## src/rtl/pc_fetch_ctrl_pkg.sv

```systemverilog
// rtl/pc_fetch_ctrl_pkg.sv - shared fetch-stage types and constants
package pc_fetch_ctrl_pkg;

  localparam int XLEN = 32;
  localparam logic [XLEN-1:0] PC_INC = 32'd4;

  typedef enum logic [1:0] {
    ST_IDLE  = 2'd0,
    ST_FETCH = 2'd1,
    ST_DRAIN = 2'd2,
    ST_FLUSH = 2'd3
  } fetch_state_e;

endpackage

```

## src/rtl/pc_fetch_ctrl_if.sv

```systemverilog
// rtl/pc_fetch_ctrl_if.sv - instruction memory request/response bundle
interface pc_fetch_ctrl_if;
  import pc_fetch_ctrl_pkg::*;

  logic            imem_req;
  logic [XLEN-1:0] imem_addr;
  logic            imem_ack;
  logic [XLEN-1:0] imem_rdata;

  modport master (output imem_req, output imem_addr, input imem_ack, input imem_rdata);
  modport slave  (input imem_req, input imem_addr, output imem_ack, output imem_rdata);

endinterface

```

## src/rtl/pc_fetch_ctrl_hold_buf.sv

```systemverilog
// rtl/pc_fetch_ctrl_hold_buf.sv - one-entry buffer for an ack that lands during a stall
module fetch_hold_buf
  import pc_fetch_ctrl_pkg::*;
(
  input  logic            clk,
  input  logic            rst_n,
  input  logic            load_i,
  input  logic            clear_i,
  input  logic [XLEN-1:0] pc_i,
  input  logic [XLEN-1:0] instr_i,
  output logic            valid_o,
  output logic [XLEN-1:0] pc_o,
  output logic [XLEN-1:0] instr_o
);

  logic            valid_q;
  logic [XLEN-1:0] pc_q;
  logic [XLEN-1:0] instr_q;

  always_ff @(posedge clk or negedge rst_n) begin
    if (!rst_n) begin
      valid_q <= 1'b0;
      pc_q    <= '0;
      instr_q <= '0;
    end else if (clear_i) begin
      valid_q <= 1'b0;
    end else if (load_i) begin
      valid_q <= 1'b1;
      pc_q    <= pc_i;
      instr_q <= instr_i;
    end
  end

  assign valid_o = valid_q;
  assign pc_o    = pc_q;
  assign instr_o = instr_q;

endmodule

```

## src/rtl/pc_fetch_ctrl.sv

```systemverilog
// rtl/pc_fetch_ctrl.sv - PC sequencing, redirect/drain/flush and IF/ID register
module pc_fetch_ctrl
  import pc_fetch_ctrl_pkg::*;
#(
  parameter logic [31:0] RESET_PC     = 32'h0000_0000,
  parameter int          FLUSH_CYCLES = 2
) (
  input  logic            clk,
  input  logic            rst_n,
  input  logic            pcjump,
  input  logic [XLEN-1:0] target,
  input  logic            stall,
  pc_fetch_ctrl_if.master imem,
  output logic            if_valid,
  output logic [XLEN-1:0] if_pc,
  output logic [XLEN-1:0] if_instr,
  output logic            flush,
  output logic            misalign,
  output logic [XLEN-1:0] taken_cnt
);

  fetch_state_e    state_q, state_d;
  logic [XLEN-1:0] pc_q, pc_d;
  logic            outst_q, outst_d;
  logic [XLEN-1:0] drain_addr_q, drain_addr_d;
  logic [2:0]      flush_cnt_q, flush_cnt_d;
  logic            if_valid_q, if_valid_d;
  logic [XLEN-1:0] if_pc_q, if_pc_d;
  logic [XLEN-1:0] if_instr_q, if_instr_d;
  logic [XLEN-1:0] taken_cnt_q, taken_cnt_d;

  logic            req, hold_load, hold_clear, hold_valid;
  logic [XLEN-1:0] addr, hold_pc, hold_instr;

  fetch_hold_buf u_hold (
    .clk     (clk),
    .rst_n   (rst_n),
    .load_i  (hold_load),
    .clear_i (hold_clear),
    .pc_i    (pc_q),
    .instr_i (imem.imem_rdata),
    .valid_o (hold_valid),
    .pc_o    (hold_pc),
    .instr_o (hold_instr)
  );

  always_ff @(posedge clk or negedge rst_n) begin
    if (!rst_n) begin
      state_q      <= ST_IDLE;
      pc_q         <= RESET_PC;
      outst_q      <= 1'b0;
      drain_addr_q <= '0;
      flush_cnt_q  <= '0;
      if_valid_q   <= 1'b0;
      if_pc_q      <= '0;
      if_instr_q   <= '0;
      taken_cnt_q  <= '0;
    end else begin
      state_q      <= state_d;
      pc_q         <= pc_d;
      outst_q      <= outst_d;
      drain_addr_q <= drain_addr_d;
      flush_cnt_q  <= flush_cnt_d;
      if_valid_q   <= if_valid_d;
      if_pc_q      <= if_pc_d;
      if_instr_q   <= if_instr_d;
      taken_cnt_q  <= taken_cnt_d;
    end
  end

  always_comb begin
    state_d      = state_q;
    pc_d         = pc_q;
    outst_d      = outst_q;
    drain_addr_d = drain_addr_q;
    flush_cnt_d  = flush_cnt_q;
    if_valid_d   = if_valid_q;
    if_pc_d      = if_pc_q;
    if_instr_d   = if_instr_q;
    taken_cnt_d  = taken_cnt_q;
    req          = 1'b0;
    addr         = '0;
    flush        = 1'b0;
    misalign     = 1'b0;
    hold_load    = 1'b0;
    hold_clear   = 1'b0;

    unique case (state_q)
      ST_IDLE: state_d = ST_FETCH;

      ST_FETCH: begin
        // A redirect cycle never launches a fresh request; only an in-flight one stays up.
        req  = outst_q || (!stall && !hold_valid && !pcjump);
        addr = req ? pc_q : '0;
        if (pcjump) begin
          pc_d        = {target[XLEN-1:2], 2'b00};
          flush       = 1'b1;
          misalign    = |target[1:0];
          if_valid_d  = 1'b0;
          hold_clear  = 1'b1;
          outst_d     = 1'b0;
          if (taken_cnt_q != '1) taken_cnt_d = taken_cnt_q + 1'b1;
          if (outst_q && !imem.imem_ack) begin
            state_d      = ST_DRAIN;
            drain_addr_d = pc_q;
          end else if (FLUSH_CYCLES > 1) begin
            state_d     = ST_FLUSH;
            flush_cnt_d = 3'(FLUSH_CYCLES - 2);
          end
        end else if (stall) begin
          outst_d   = req && !imem.imem_ack;
          hold_load = req && imem.imem_ack;
        end else begin
          outst_d = req && !imem.imem_ack;
          if (hold_valid) begin
            if_valid_d = 1'b1;
            if_pc_d    = hold_pc;
            if_instr_d = hold_instr;
            pc_d       = pc_q + PC_INC;
            hold_clear = 1'b1;
          end else if (req && imem.imem_ack) begin
            if_valid_d = 1'b1;
            if_pc_d    = pc_q;
            if_instr_d = imem.imem_rdata;
            pc_d       = pc_q + PC_INC;
          end else begin
            if_valid_d = 1'b0;
          end
        end
      end

      ST_DRAIN: begin
        req   = 1'b1;
        addr  = drain_addr_q;
        flush = 1'b1;
        if (imem.imem_ack) begin
          if (FLUSH_CYCLES > 1) begin
            state_d     = ST_FLUSH;
            flush_cnt_d = 3'(FLUSH_CYCLES - 2);
          end else begin
            state_d = ST_FETCH;
          end
        end
      end

      ST_FLUSH: begin
        flush = 1'b1;
        if (flush_cnt_q == 3'd0) state_d = ST_FETCH;
        else flush_cnt_d = flush_cnt_q - 3'd1;
      end

      default: state_d = ST_IDLE;
    endcase
  end

  assign imem.imem_req  = req;
  assign imem.imem_addr = addr;
  assign if_valid       = if_valid_q;
  assign if_pc          = if_pc_q;
  assign if_instr       = if_instr_q;
  assign taken_cnt      = taken_cnt_q;

endmodule
```

## src/flat_wrapper.sv

```systemverilog
// flat-port wrapper written by rule: the top's interface ports become plain ports
module pc_fetch_ctrl_flat import pc_fetch_ctrl_pkg::*;
#(
  parameter logic [31:0] RESET_PC     = 32'h0000_0000,
  parameter int          FLUSH_CYCLES = 2
)
  (clk, rst_n, pcjump, target, stall, if_valid, if_pc, if_instr, flush, misalign, taken_cnt, imem_imem_req, imem_imem_addr, imem_imem_ack, imem_imem_rdata);
  pc_fetch_ctrl_if imem_i ();
  input  logic clk;
  input  logic rst_n;
  input  logic pcjump;
  input  logic [XLEN-1:0] target;
  input  logic stall;
  output logic if_valid;
  output logic [XLEN-1:0] if_pc;
  output logic [XLEN-1:0] if_instr;
  output logic flush;
  output logic misalign;
  output logic [XLEN-1:0] taken_cnt;
  output wire logic [$bits(imem_i.imem_req)-1:0] imem_imem_req;
  output wire logic [$bits(imem_i.imem_addr)-1:0] imem_imem_addr;
  input wire logic [$bits(imem_i.imem_ack)-1:0] imem_imem_ack;
  input wire logic [$bits(imem_i.imem_rdata)-1:0] imem_imem_rdata;
  assign imem_imem_req = imem_i.imem_req;
  assign imem_imem_addr = imem_i.imem_addr;
  assign imem_i.imem_ack = imem_imem_ack;
  assign imem_i.imem_rdata = imem_imem_rdata;
  pc_fetch_ctrl #(.RESET_PC(RESET_PC), .FLUSH_CYCLES(FLUSH_CYCLES)) u_core (.clk(clk), .rst_n(rst_n), .pcjump(pcjump), .target(target), .stall(stall), .imem(imem_i), .if_valid(if_valid), .if_pc(if_pc), .if_instr(if_instr), .flush(flush), .misalign(misalign), .taken_cnt(taken_cnt));
endmodule
```

## config.mk

```make
export PLATFORM = ihp-sg13g2
export DESIGN_NAME = pc_fetch_ctrl_flat
export DESIGN_NICKNAME = d
export VERILOG_FILES = /design/src/rtl/pc_fetch_ctrl_pkg.sv /design/src/rtl/pc_fetch_ctrl_if.sv /design/src/rtl/pc_fetch_ctrl_hold_buf.sv /design/src/rtl/pc_fetch_ctrl.sv /design/src/flat_wrapper.sv
export SDC_FILE = /design/constraint.sdc
export NUM_CORES = 1
export LEC_CHECK = 0
export BUFFER_PORTS_ARGS = -buffer_cell sg13g2_buf_2
export CORE_MARGIN = 17
export CORE_UTILIZATION = 50
export DETAILED_ROUTE_END_ITERATION = 7
export GPL_TIMING_DRIVEN = 0
export PLACE_DENSITY = 0.85
export SYNTH_ARGS = -nofsm -noshare
export SYNTH_HDL_FRONTEND = slang
export SYNTH_SLANG_ARGS = --single-unit
export TNS_END_PERCENT = 100
```

## constraint.sdc

```tcl
create_clock -name clk -period 1.7 [get_ports clk]
set_input_delay 0.34 -clock clk [delete_from_list [all_inputs] [get_ports clk]]
set_output_delay 0.34 -clock clk [all_outputs]
set_load 0.03 [all_outputs]
```

Yosys cells after proc, flatten, opt, wreduce, memory -nomap -nowiden. Cells that the tools add are included.

Logic and storage cells: 93. Bits in registers: 232. Output and inout bits: 132. Input bits: 69.

Reductions and logical operators: 26. Equal/unequal tests: 10. $add $sub $neg: 3. Multiplexer cells: 39. Bitwise logic cells: 3.

Operator list (number): two-way mux 32 bit (9); case mux 32 bit (2 select lines) (1); adder 32 x 1 -> 32 bit, second input constant (1); adder 32 x 3 -> 32 bit, second input constant (1); inequality test 32 bit, second input constant (1); two-way mux 1 bit (18); two-way mux 3 bit (4); AND reduction 3 bit (4); inequality test 2 bit, second input constant (5); case mux 3 bit (3 select lines) (1); case mux 2 bit (4 select lines) (1); two-way mux 2 bit (3); nonzero test 3 bit (2); logical AND 1 bit (5); AND reduction 5 bit (1); equality test 2 bit, second input constant (2); logical NOT 1 bit (4); case mux 1 bit (2 select lines) (2); AND reduction 2 bit (2); AND reduction 4 bit (1); nonzero test 2 bit (2); OR reduction 2 bit (2); logical NOT 3 bit (1); inverter 1 bit (3); other kinds (5) (5).

Depth between registers and ports, before layout. Gate-level depths: netlist of run 1.

Word-level depth: 10. Gate-level depth with buffers: 8. Gate-level depth less buffers: 5.

By module. Synthesis of run 1 repeated with hierarchy kept, for this count alone.

Cells, all modules: 1121. Area, all modules: 20516.0 sq um.

Modules (own cells, without submodules): pc_fetch_ctrl (times used 1, sequential area each 7985.2 sq um, cells each 982, area each 15847.6 sq um); fetch_hold_buf (times used 1, sequential area each 3184.3 sq um, cells each 139, area each 4668.5 sq um).

Worst setup path after synthesis of run 1. Ideal clock, no wire load.

Kind: input to register. Start point: in pcjump. End point: reg u_core.taken_cnt_q[26] (netlist: u_core.taken_cnt[26]). Setup slack: 0.233 ns. Data arrival time: 1.340 ns. Path buffers: 3. Setup time: 0.127 ns. Cell stages on the path: 8. Data required time: 1.573 ns. Cells stage by stage: buf_2 nand3b_1 buf_4 or3_1 buf_4 nor4_2 nand4_1 xnor2_1.

Longest elaborated chain between the ends: 1.

RTL lines: start: declaration (RTL line flat_wrapper.sv:11) `input logic pcjump;`; AND reduction 3 bit (no line); end signal: assignment (RTL line pc_fetch_ctrl.sv:67) `taken_cnt_q <= taken_cnt_d;`; end: declaration (RTL line pc_fetch_ctrl.sv:30) `logic [XLEN-1:0] taken_cnt_q, taken_cnt_d;`.

Every way passes these cells. A chain may end at the register's enable or synchronous reset.

Final worst setup path of run 1.
Start point: in stall. End point: out imem_imem_addr[24].

Longest elaborated chain between the ends: 6.

RTL lines: start: declaration (RTL line flat_wrapper.sv:13) `input logic stall;`; logical NOT 1 bit (RTL line pc_fetch_ctrl.sv:93) `req = outst_q || (!stall && !hold_valid && !pcjump);`; logical AND 1 bit (2 in a row) (RTL line pc_fetch_ctrl.sv:93); logical OR 1 bit (RTL line pc_fetch_ctrl.sv:93); two-way mux 32 bit (RTL line pc_fetch_ctrl.sv:94) `addr = req ? pc_q : '0;`; case mux 32 bit (2 select lines) (RTL line pc_fetch_ctrl.sv:88) `unique case (state_q)`; end: declaration (RTL line flat_wrapper.sv:21) `output wire logic [$bits(imem_i.imem_addr)-1:0] imem_imem_addr;`.

Every way passes these cells.

==> results.toml, run 1 <==
[status]
status = "complete, no violations"

[sta]
final-hold-violation-count = 0
period_needed_ps = 1693
relSlewSlack = 0.8752
fin_crit_sh = 0.9957
drv_fanout = 0
tightest_slew_ps = 312.9
setup_viol = 0
hold_ws_ps = 242.0
fmax_mhz = 590.8
finClkSkew_ps = 16.88
grt_setup_unrepaired = "yes"
slew_viol_final = 0

[die]
dieArea_sq_um = 53960
num_rows = 51
die_y_um = 232.3
die_w_um = 232.3
tapCellCount = 0
io_pins = 201
start_util = 0.5157
core_sq_um = 38120

[global_routing]
grt_pass1_vias = 9752
grt_util_all_layers = 0.1141
grt_max_degree = 11
antenna_found_initial = 0
overflow = 0
grt_pass1_wl_um = 71810

[cells_and_area]
drive_gt1_frac = 0.2226
nets = 1522
final_cell_mix = "dfrbpq_1, buf_2, buf_1"
final_core_util = 0.6401
final_common_cell = "dfrbpq_1"
antenna_cells = 0
fillers = 1789
area_delta_synth_final_pct = 24.11

[power_and_ir_drop]
ir_drop_mv = 14.36
intPower_uw = 15340
p_leak_uw = 1.055
p_switching_uw = 6028
pwr-share-comb = 0.303
p_clk_frac = 0.190
switching_share = 0.2821
power_density_nw_per_um2 = 875.6
seq_power_share = 0.507

[synthesis]
syn_area_sq_um = 19660
ys_seq_elements = 224
avgSynthCellArea_sq_um = 18.05
yosysSeqAreaShare = 0.5582
synth-main-ff-cell = "dfrbpq_1"
syn_inst = 1089
yosysWarnings = 1
ys_types = 32

[routing]
vias = 9579
vias_per_cell = 6.602
avgRoutedWirePerCell_um = 33.17
ant_nets = 0
drt_first_pass_iters = 5
drt-initial-drc-count = 660
wl_um = 48130
drc = 0

[clocking]
clock_latency_ps = 310
htreeDepth = 2
cts_made_buffers = 33
clockBufferDepth = 3
cts.reportedPaths.clkPinSlew_ps = 30
clkSinkCount = 224
ctsHoldBuffers = 0
cts_tree = "built"
clock-root-buffer = "buf_8"

[place]
gp_congestion = 0.5771
io_buffers = 193
hpwl_um = 37150

[critical_path]
path_class = "primary input to output port"
critPathMaxStageDelay_ps = 170
slowest_stage = "a21oi_2"
worst-path-max-fanout = 8
startpoint = "stall"
startpoint_type = "primary input"
cp.required_ps = 1360
endpoint_kind = "output port"
critical_path.cell_chain = "buf_2 > buf_2 > or3_1 > a21oi_2 > buf_2 > buf_2 > a22oi_1 > inv_1 > buf_8"
r2r-start = "u_core.pc_q[22]$_DFFE_PN0P_"
arrival_ps = 1350
crit_path_frequent_cell = "buf_2"

[min_path]
hp-class = "primary input to register"
min-delay-start = "imem_imem_rdata[0]"

[flow_run]
max_cap_viol_count = 0
[final timing paths]
kind                                                        endpoint  slack (ps)  cells after the start
worst max-delay path                              imem_imem_addr[24]           7                      9
min in group asynchronous                u_core.pc_q[25]$_DFFE_PN0P_         420                      2
worst max register to register           u_core.pc_q[31]$_DFFE_PN0P_          50                      8
max in group asynchronous         u_core.u_hold.pc_o[22]$_DFFE_PN0P_         490                      5
worst min-delay path            u_core.u_hold.instr_o[0]$_DFFE_PN0P_         240                      2
worst min register to register    u_core.u_hold.pc_o[20]$_DFFE_PN0P_         290                      2
[power by group through the flow]
stage                     sequential, uW  combinational [uW]  clock, uW
after detailed placement           10800                5790          0
after CTS                          10800                6110       4080
final                              10800                6470       4070
after floorplan                    11400                2930          0
after global placement             10800                5440          0
after global routing               11000                6940       4260
[layout make-up]
type | instances | area [sq um] | area share
Multi-Input combinational cell | 703 | 7557 | 0.3097
Clock buffer | 33 | 1388 | 0.05688
Buffer | 104 | 903.6 | 0.03703
Sequential cell | 224 | 10980 | 0.4498
Tie cell | 4 | 29.03 | 0.001190
Timing Repair Buffer | 327 | 3222 | 0.1321
Inverter | 56 | 324.8 | 0.01331
[sequential cells by signal, indices dropped and copies added (netlist names)]
| name | count |
|---|---|
| u_core.u_hold.pc_o | 30 |
| u_core.flush_cnt_q | 3 |
| u_core.if_valid | 1 |
| u_core.u_hold.valid_o | 1 |
| u_core.if_pc | 30 |
| u_core.pc_q | 30 |
| u_core.if_instr | 32 |
| u_core.outst_q | 1 |
| u_core.taken_cnt | 32 |
| u_core.state_q | 2 |
| u_core.drain_addr_q | 30 |
| u_core.u_hold.instr_o | 32 |
[worst max-delay path, delay by kind of cell]
kind	cells	cell delay (ps)
buf+inv	6	620
simple gates	1	160
compound gates	2	230
[metrics by stage]
step	power (uW)	std cells	setup WS, ps	cell area (sq um)	TNS, ps
2_1_floorplan	14310	1092	232.8	19680	0
3_3_place_gp	16240	1285	-1593	21430	-331390
3_5_place_dp	16630	1390	-325.9	22200	-30720
4_1_cts	20990	1433	0.8585	23900	0
5_1_grt	22160	1451	-49.86	24400	-540.6
6_report	21370	1451	7.315	24400	0
[what timing repair did]
item	CTS	global route
pin swaps	6	18
endpoints found under the setup margin	152	166
gates resized for setup	52	64
setup buffers	12	19
[routing by layer]
layer / global-route usage / vias up / wire (um)
Metal3: 0.1772 / 447 / 21270
Metal5: 0 / - / 29
Metal2: 0.2818 / 4463 / 23590
Metal1: - / 4657 / -
Metal4: 0.009500 / 12 / 3244
[synthesized netlist by cell type (11+ instances only)]
master,instances,share of area
dfrbpq_1,224,0.56
a22oi_1,44,0.024
xnor2_1,22,0.016
o21ai_1,77,0.036
nand2b_1,14,0.0065
nor4_1,11,0.0061
nand3_1,24,0.011
nor2_1,76,0.028
buf_2,27,0.012
nand2_1,57,0.021
mux2_1,93,0.086
buf_1,71,0.026
and2_1,56,0.026
inv_1,56,0.016
nand4_1,31,0.017
nor3_1,23,0.011
a21oi_1,117,0.054
[cells by family (layout without fill, tap and decap cells)]
logic type	after synthesis	after routing	synth area share
and+or+nand+nor	335	335	0.1557
AOI/OAI and AO/OA	248	248	0.1206
DFF	224	224	0.5582
buffers and inverters	161	520	0.05934
muxes	93	93	0.08583
xor gates and xnor gates	27	27	0.01994
other	1	4	0.0003692
Note: power is estimated with default switching activity, not from simulation.
==> inputs of run 2 (changes only) <==
--- a/config.mk
+++ b/config.mk
@@ -14,4 +14,5 @@
 export SYNTH_ARGS = -nofsm -noshare
 export SYNTH_HDL_FRONTEND = slang
+export SYNTH_HIERARCHICAL = 1
 export SYNTH_SLANG_ARGS = --single-unit
 export TNS_END_PERCENT = 100
==> constraint.sdc (replaced) <==
create_clock -name clk -period 1.7 [get_ports clk]
set_input_delay 0.34 -clock clk [delete_from_list [all_inputs] [get_ports clk]]
set_output_delay 0.34 -clock clk [all_outputs]
set_load 0.05 [all_outputs]
==> run 2 against run 1 <==
The flow now finishes with violations (negative setup slack). Critical path depth rose by 2. Clock power rose by 16%. Largest power group unchanged. Register-to-register slack barely moved. Clock skew fell by 6.5 ps. Critical path type unchanged. Critical endpoint is now imem_imem_addr[23].
==> results.toml, run 2 <==
[critical_path]
cp.required_ps = 1360
critical_path.cell_chain = "buf_8 > buf_8 > buf_16 > nor3_2 > nor2_2 > nor2_2 > buf_2 > buf_8 > a22oi_1 > inv_2 > buf_8"
critPathMaxStageDelay_ps = 130
slowest_stage = "nor2_2"
startpoint_type = "primary input"
crit_path_frequent_cell = "buf_8"
cp_top_family = "buffers and inverters"
arrival_ps = 1380
endpoint_kind = "output port"
crit_buf_inv = 7
worst-path-max-fanout = 8
path_class = "primary input to output port"

[synthesis]
synth_area_leaders = "dfrbpq_1, mux2_1, a21oi_1"
synthTopCellsByCount = "dfrbpq_1, a21oi_1, nor2_1, mux2_1, and2_1"
yosysWarnings = 5
ys_types = 35
syn_area_sq_um = 20520
yosysSeqAreaShare = 0.5444
ys_seq_elements = 228
yosysMostFrequentCell = "dfrbpq_1"
avgSynthCellArea_sq_um = 18.30
yosys.area.top_type = "dfrbpq_1"
synth-main-ff-cell = "dfrbpq_1"
yosysTopAreaCellShare = 0.5444
syn_inst = 1121

[sta]
finClkSkew_ps = 10.33
fmax_mhz = 582.2
grt_setup_unrepaired = "yes"
tns_ps = -17.55
slew_viol_final = 0
fin_crit_sh = 1.010
drv_fanout = 0
worst_slack_ps = -17.55
tightest_slew_ps = 401.7
setup_viol = 1
final-hold-violation-count = 0
period_needed_ps = 1718
relSlewSlack = 0.8398

[die]
die_w_um = 236.6
tapCellCount = 0
die_y_um = 236.6
dieArea_sq_um = 55970
num_rows = 53
core_sq_um = 40480
start_util = 0.5068
io_pins = 201

[cells_and_area]
antenna_cells = 0
finalInstanceArea_sq_um = 25750
final_cell_mix = "buf_2, dfrbpq_1, a21oi_1"
area_delta_synth_final_pct = 25.52
final_common_cell = "buf_2"
nets = 1566
drive_gt1_frac = 0.2528

[power_and_ir_drop]
p_leak_uw = 1.148
power_density_nw_per_um2 = 897.0
ir_drop_mv = 12.64

[status]
status = "finished, violations left"
violations = "negative setup slack"

[routing]
vias_per_cell = 6.554
ant_nets = 0
metal4_length_um = 2969
wl_metal2_um = 25380
drt_first_pass_iters = 5
drt-initial-drc-count = 746
wl_um = 49580
vias = 9825
dr_wl_metal3_um = 21070
avgRoutedWirePerCell_um = 33.07
drc = 0

[place]
hpwl_um = 37380
gp_congestion = 0.5227
placed_area_sq_um = 23150
io_buffers = 197

[flow_run]
max_cap_viol_count = 0

[clocking]
clock_latency_ps = 290
htreeDepth = 3
cts_made_buffers = 38
clkSinkCount = 228
clockBufferDepth = 3
clock-root-buffer = "buf_8"
cts_tree = "built"
cts.reportedPaths.clkPinSlew_ps = 20

[min_path]
hp-class = "primary input to register"

[global_routing]
antenna_found_initial = 0
grt_max_degree = 9
overflow = 0
grt_pass1_wl_um = 72970
grt_util_all_layers = 0.1135
grt_pass1_vias = 9905
-- run 2: cell types whose count changed in the layout (fill, tap and decap cells not counted), sizes merged, moves of 19 or more --
cell and change:
nand2 -31, a21oi +46, and2 +21, buf +19, nor2 +31, o21ai -44
-- run 2: timing repair --
item,4_1_cts,5_1_grt
hold buffers,0,0
setup buffers,8,19
gates resized for setup,100,51
setup endpoints to repair,194,125
pin swaps,7,14
-- run 2: final cells by class --
class / instances / area [sq um]
Inverter: 57 / 323.0
Timing Repair Buffer: 337 / 3460
Multi-Input combinational cell: 726 / 7784
Sequential cell: 228 / 11170
Tie cell: 4 / 29.03
Clock buffer: 41 / 1664
Fill cell: 1875 / 14730
Buffer: 105 / 1308
Clock inverter: 1 / 10.89
-- run 2: cells by family after synthesis --
family                 Yosys count  synth area share
flip-flops                     228            0.5444
XOR/XNOR                        22           0.01557
multiplexers                    98           0.08676
AND/OR/NAND/NOR                361            0.1601
other                            1         0.0003538
AO/OA/AOI/OAI                  245            0.1152
buffers and inverters          166           0.07765
-- run 2: worst register-to-register path, stage delays in order (launching register included) --
cell and delay, ps:
dfrbpq_1 200, buf_8 90, buf_1 170, nand4_1 150
buf_4 130, nor4_2 230, and4_1 210, buf_2 100
a21oi_2 70, a221oi_1 170
-- run 2: per-layer routing --
layer   GRT usage  vias up  share of wire
Metal5          0        -         0.0031
Metal3     0.1748      473           0.43
Metal1          -     4797              -
Metal2     0.2881     4540           0.51
Metal4   0.003028       15          0.060
-- run 2: per-stage QoR --
step,util,hold slack (ps),std cells,total power (uW),worst slack (ps)
global route,0.6361,209.6,1499,23980,-47.68
floorplan,-,264.5,1124,15470,51.62
finish,0.6361,248.5,1499,23100,-17.55
CTS,0.6269,211.4,1482,22900,-8.005
detailed placement,0.5719,277.6,1435,17780,-1119
global placement,0.5515,276.1,1321,17350,-1626
-- run 2: report_power, final --
part           internal (uW)  total (uW)  switching, uW
clock network           3120        4720           1590
registers              10300       11100            790
logic                   2850        7320           4470
-- run 2: worst paths after layout --
path | cells past startpoint | slack [ps] | endpoint | startpoint
worst max-delay path | 11 | -20 | imem_imem_addr[23] | pcjump
worst min-delay path | 2 | 250 | u_core/u_hold/instr_o[18]$_DFFE_PN0P_ | imem_imem_rdata[18]
worst max register to register | 9 | 50 | u_core/pc_q[31]$_DFFE_PN0P_ | u_core/pc_q[20]$_DFFE_PN0P_
worst min register to register | 1 | 280 | u_core/flush_cnt_q[2]$_DFFE_PN0P_ | u_core/flush_cnt_q[2]$_DFFE_PN0P_
max in group asynchronous | 5 | 360 | u_core/taken_cnt[29]$_DFFE_PN0P_ | rst_n
min in group asynchronous | 2 | 400 | u_core/u_hold/pc_o[22]$_DFFE_PN0P_ | rst_n
==> inputs of run 3 (changes only) <==
- CORE_ASPECT_RATIO: unset -> 1.25
==> run 3 against run 2 <==
The flow now finishes without violations. Fmax increased by 1.2%. Power grew 0.36%. Cell count increased by 0.13%. Sequential cell count did not move. First-iteration DRC count fell by 16%. Die area is 0.15% higher. Clock skew increased by 1.7 ps. Via count increased by 1.9%. Design area increased by 0.16%. Clock-buffer cell count unchanged. Largest cell class unchanged.
==> results.toml, run 3 (synthesized netlist as in run 2, its figures left out) <==
[status]
status = "complete, no violations"

[critical_path]
cp_top_family = "buffers and inverters"
critPathMaxStageDelay_ps = 100
reg2reg_to = "u_core/pc_q[12]$_DFFE_PN0P_"
startpoint = "pcjump"
crit_buf_inv = 8
arrival_ps = 1360
critical_path.cell_chain = "buf_8 > buf_8 > buf_16 > nor3_2 > nor2_2 > nor2_2 > buf_1 > buf_2 > buf_8 > a22oi_1 > inv_1 > buf_8"
path_class = "primary input to output port"
crit_cells = 12
r2r-start = "u_core/state_q[1]$_DFFE_PN0P_"
crit_path_end = "imem_imem_addr[26]"
r2r_cells = 11
worst-path-max-fanout = 8
startpoint_type = "primary input"
slowest_stage = "nor3_2"
crit_path_frequent_cell = "buf_8"
endpoint_kind = "output port"
rrSetupSlack_ps = 30
cp.required_ps = 1360

[place]
gp_congestion = 0.5385
dp.cells = 1433
io_buffers = 197
hpwl_um = 37350

[power_and_ir_drop]
ir_drop_mv = 10.57
p_leak_uw = 1.131
power_density_nw_per_um2 = 898.7

[sta]
final-hold-violation-count = 0
fin_crit_sh = 0.9983
slew_viol_final = 0
finClkSkew_ps = 12.00
tightest_slew_ps = 345.0
grt_setup_unrepaired = "yes"
period_needed_ps = 1697
relSlewSlack = 0.8624
hold_ws_ps = 239.8
setup_viol = 0
drv_fanout = 0
fmax_mhz = 589.2

[die]
core_sq_um = 40250
num_rows = 59
dieArea_sq_um = 56050
die_w_um = 215.2
io_pins = 201
start_util = 0.5097
tapCellCount = 0
die_y_um = 260.5

[clocking]
cts.reportedPaths.clkPinSlew_ps = 30
clkSinkCount = 228
cts_made_buffers = 38
clock-root-buffer = "buf_8"
clockBufferDepth = 3
cts_tree = "built"
htreeDepth = 3
clock_latency_ps = 290

[routing]
drt_first_pass_iters = 4
ant_nets = 0
drt-initial-drc-count = 630
avgRoutedWirePerCell_um = 33.08
drc = 0
wl_um = 49650
dr_wl_metal3_um = 21530
wl_metal2_um = 24840
vias_per_cell = 6.672
vias = 10010
metal4_length_um = 3223

[min_path]
hp-class = "primary input to register"

[global_routing]
antenna_found_initial = 0
grt_max_degree = 11
overflow = 0
grt_pass1_wl_um = 73800
grt_util_all_layers = 0.1132
grt_pass1_vias = 9976

[cells_and_area]
final_core_util = 0.6409
final_common_cell = "dfrbpq_1"
fillers = 1854
nets = 1568
drive_gt1_frac = 0.2465
antenna_cells = 0
stdcell_count = 1501
multi_input_area_sq_um = 7789
final_cell_mix = "dfrbpq_1, buf_2, a21oi_1"
seq_area_sq_um = 11170
area_delta_synth_final_pct = 25.73

[flow_run]
max_cap_viol_count = 0
[run 3: worst min-delay path by stage]
stage	startpoint	endpoint	slack, ps	cells past startpoint
floorplan	u_core/flush_cnt_q[2]$_DFFE_PN0P_	u_core/flush_cnt_q[2]$_DFFE_PN0P_	260	1
CTS	target[11]	u_core/pc_q[11]$_DFFE_PN0P_	210	3
finish	target[11]	u_core/pc_q[11]$_DFFE_PN0P_	240	3
global placement	u_core/flush_cnt_q[2]$_DFFE_PN0P_	u_core/flush_cnt_q[2]$_DFFE_PN0P_	270	1
detailed placement	u_core/flush_cnt_q[2]$_DFFE_PN0P_	u_core/flush_cnt_q[2]$_DFFE_PN0P_	280	1
global route	target[11]	u_core/pc_q[11]$_DFFE_PN0P_	200	3
[run 3: repair_timing]
action | in CTS | in global routing
hold buffers | 0 | 0
pin swaps | 4 | 8
setup endpoints to repair | 167 | 151
resized for setup | 103 | 44
setup buffers | 17 | 14
[run 3: area by class of cell]
class,count,area share
Multi-Input combinational cell,726,0.3020
Buffer,105,0.05226
Clock inverter,1,0.0004220
Clock buffer,41,0.06450
Inverter,57,0.01231
Tie cell,4,0.001125
Sequential cell,228,0.4332
Timing Repair Buffer,339,0.1342
[run 3: power breakdown]
part,internal (uW),total (uW),switching [uW]
registers,10300,11100,798
logic,2910,7360,4450
clock network,3120,4750,1630
[run 3: worst reg2reg max path, stage by stage (launching register included)]
cell      delay, ps
dfrbpq_2        180
nand2b_2        120
buf_8            90
nor3_1          120
buf_2           130
buf_2           150
buf_4           130
buf_2           130
buf_2           110
buf_2           150
nor2_1           70
nor3_1          130
[run 3: layer usage]
| layer | vias to the layer above | track usage | part of all wire |
|---|---|---|---|
| Metal5 | - | 0.0006291 | 0.0014 |
| Metal4 | 7 | 0.007388 | 0.065 |
| Metal3 | 442 | 0.1736 | 0.43 |
| Metal2 | 4775 | 0.2813 | 0.50 |
| Metal1 | 4790 | - | - |
[run 3: stage by stage]
step / cell area [sq um] / setup TNS [ps] / total power [uW] / worst slack (ps)
floorplan: 20540 / 0 / 15470 / 51.62
global placement: 22330 / -382920 / 17360 / -1649
detailed placement: 23140 / -113640 / 17770 / -1183
CTS: 25440 / -28.83 / 22950 / -21.37
global route: 25800 / -1299 / 24000 / -76.61
finish: 25800 / 0 / 23180 / 2.864
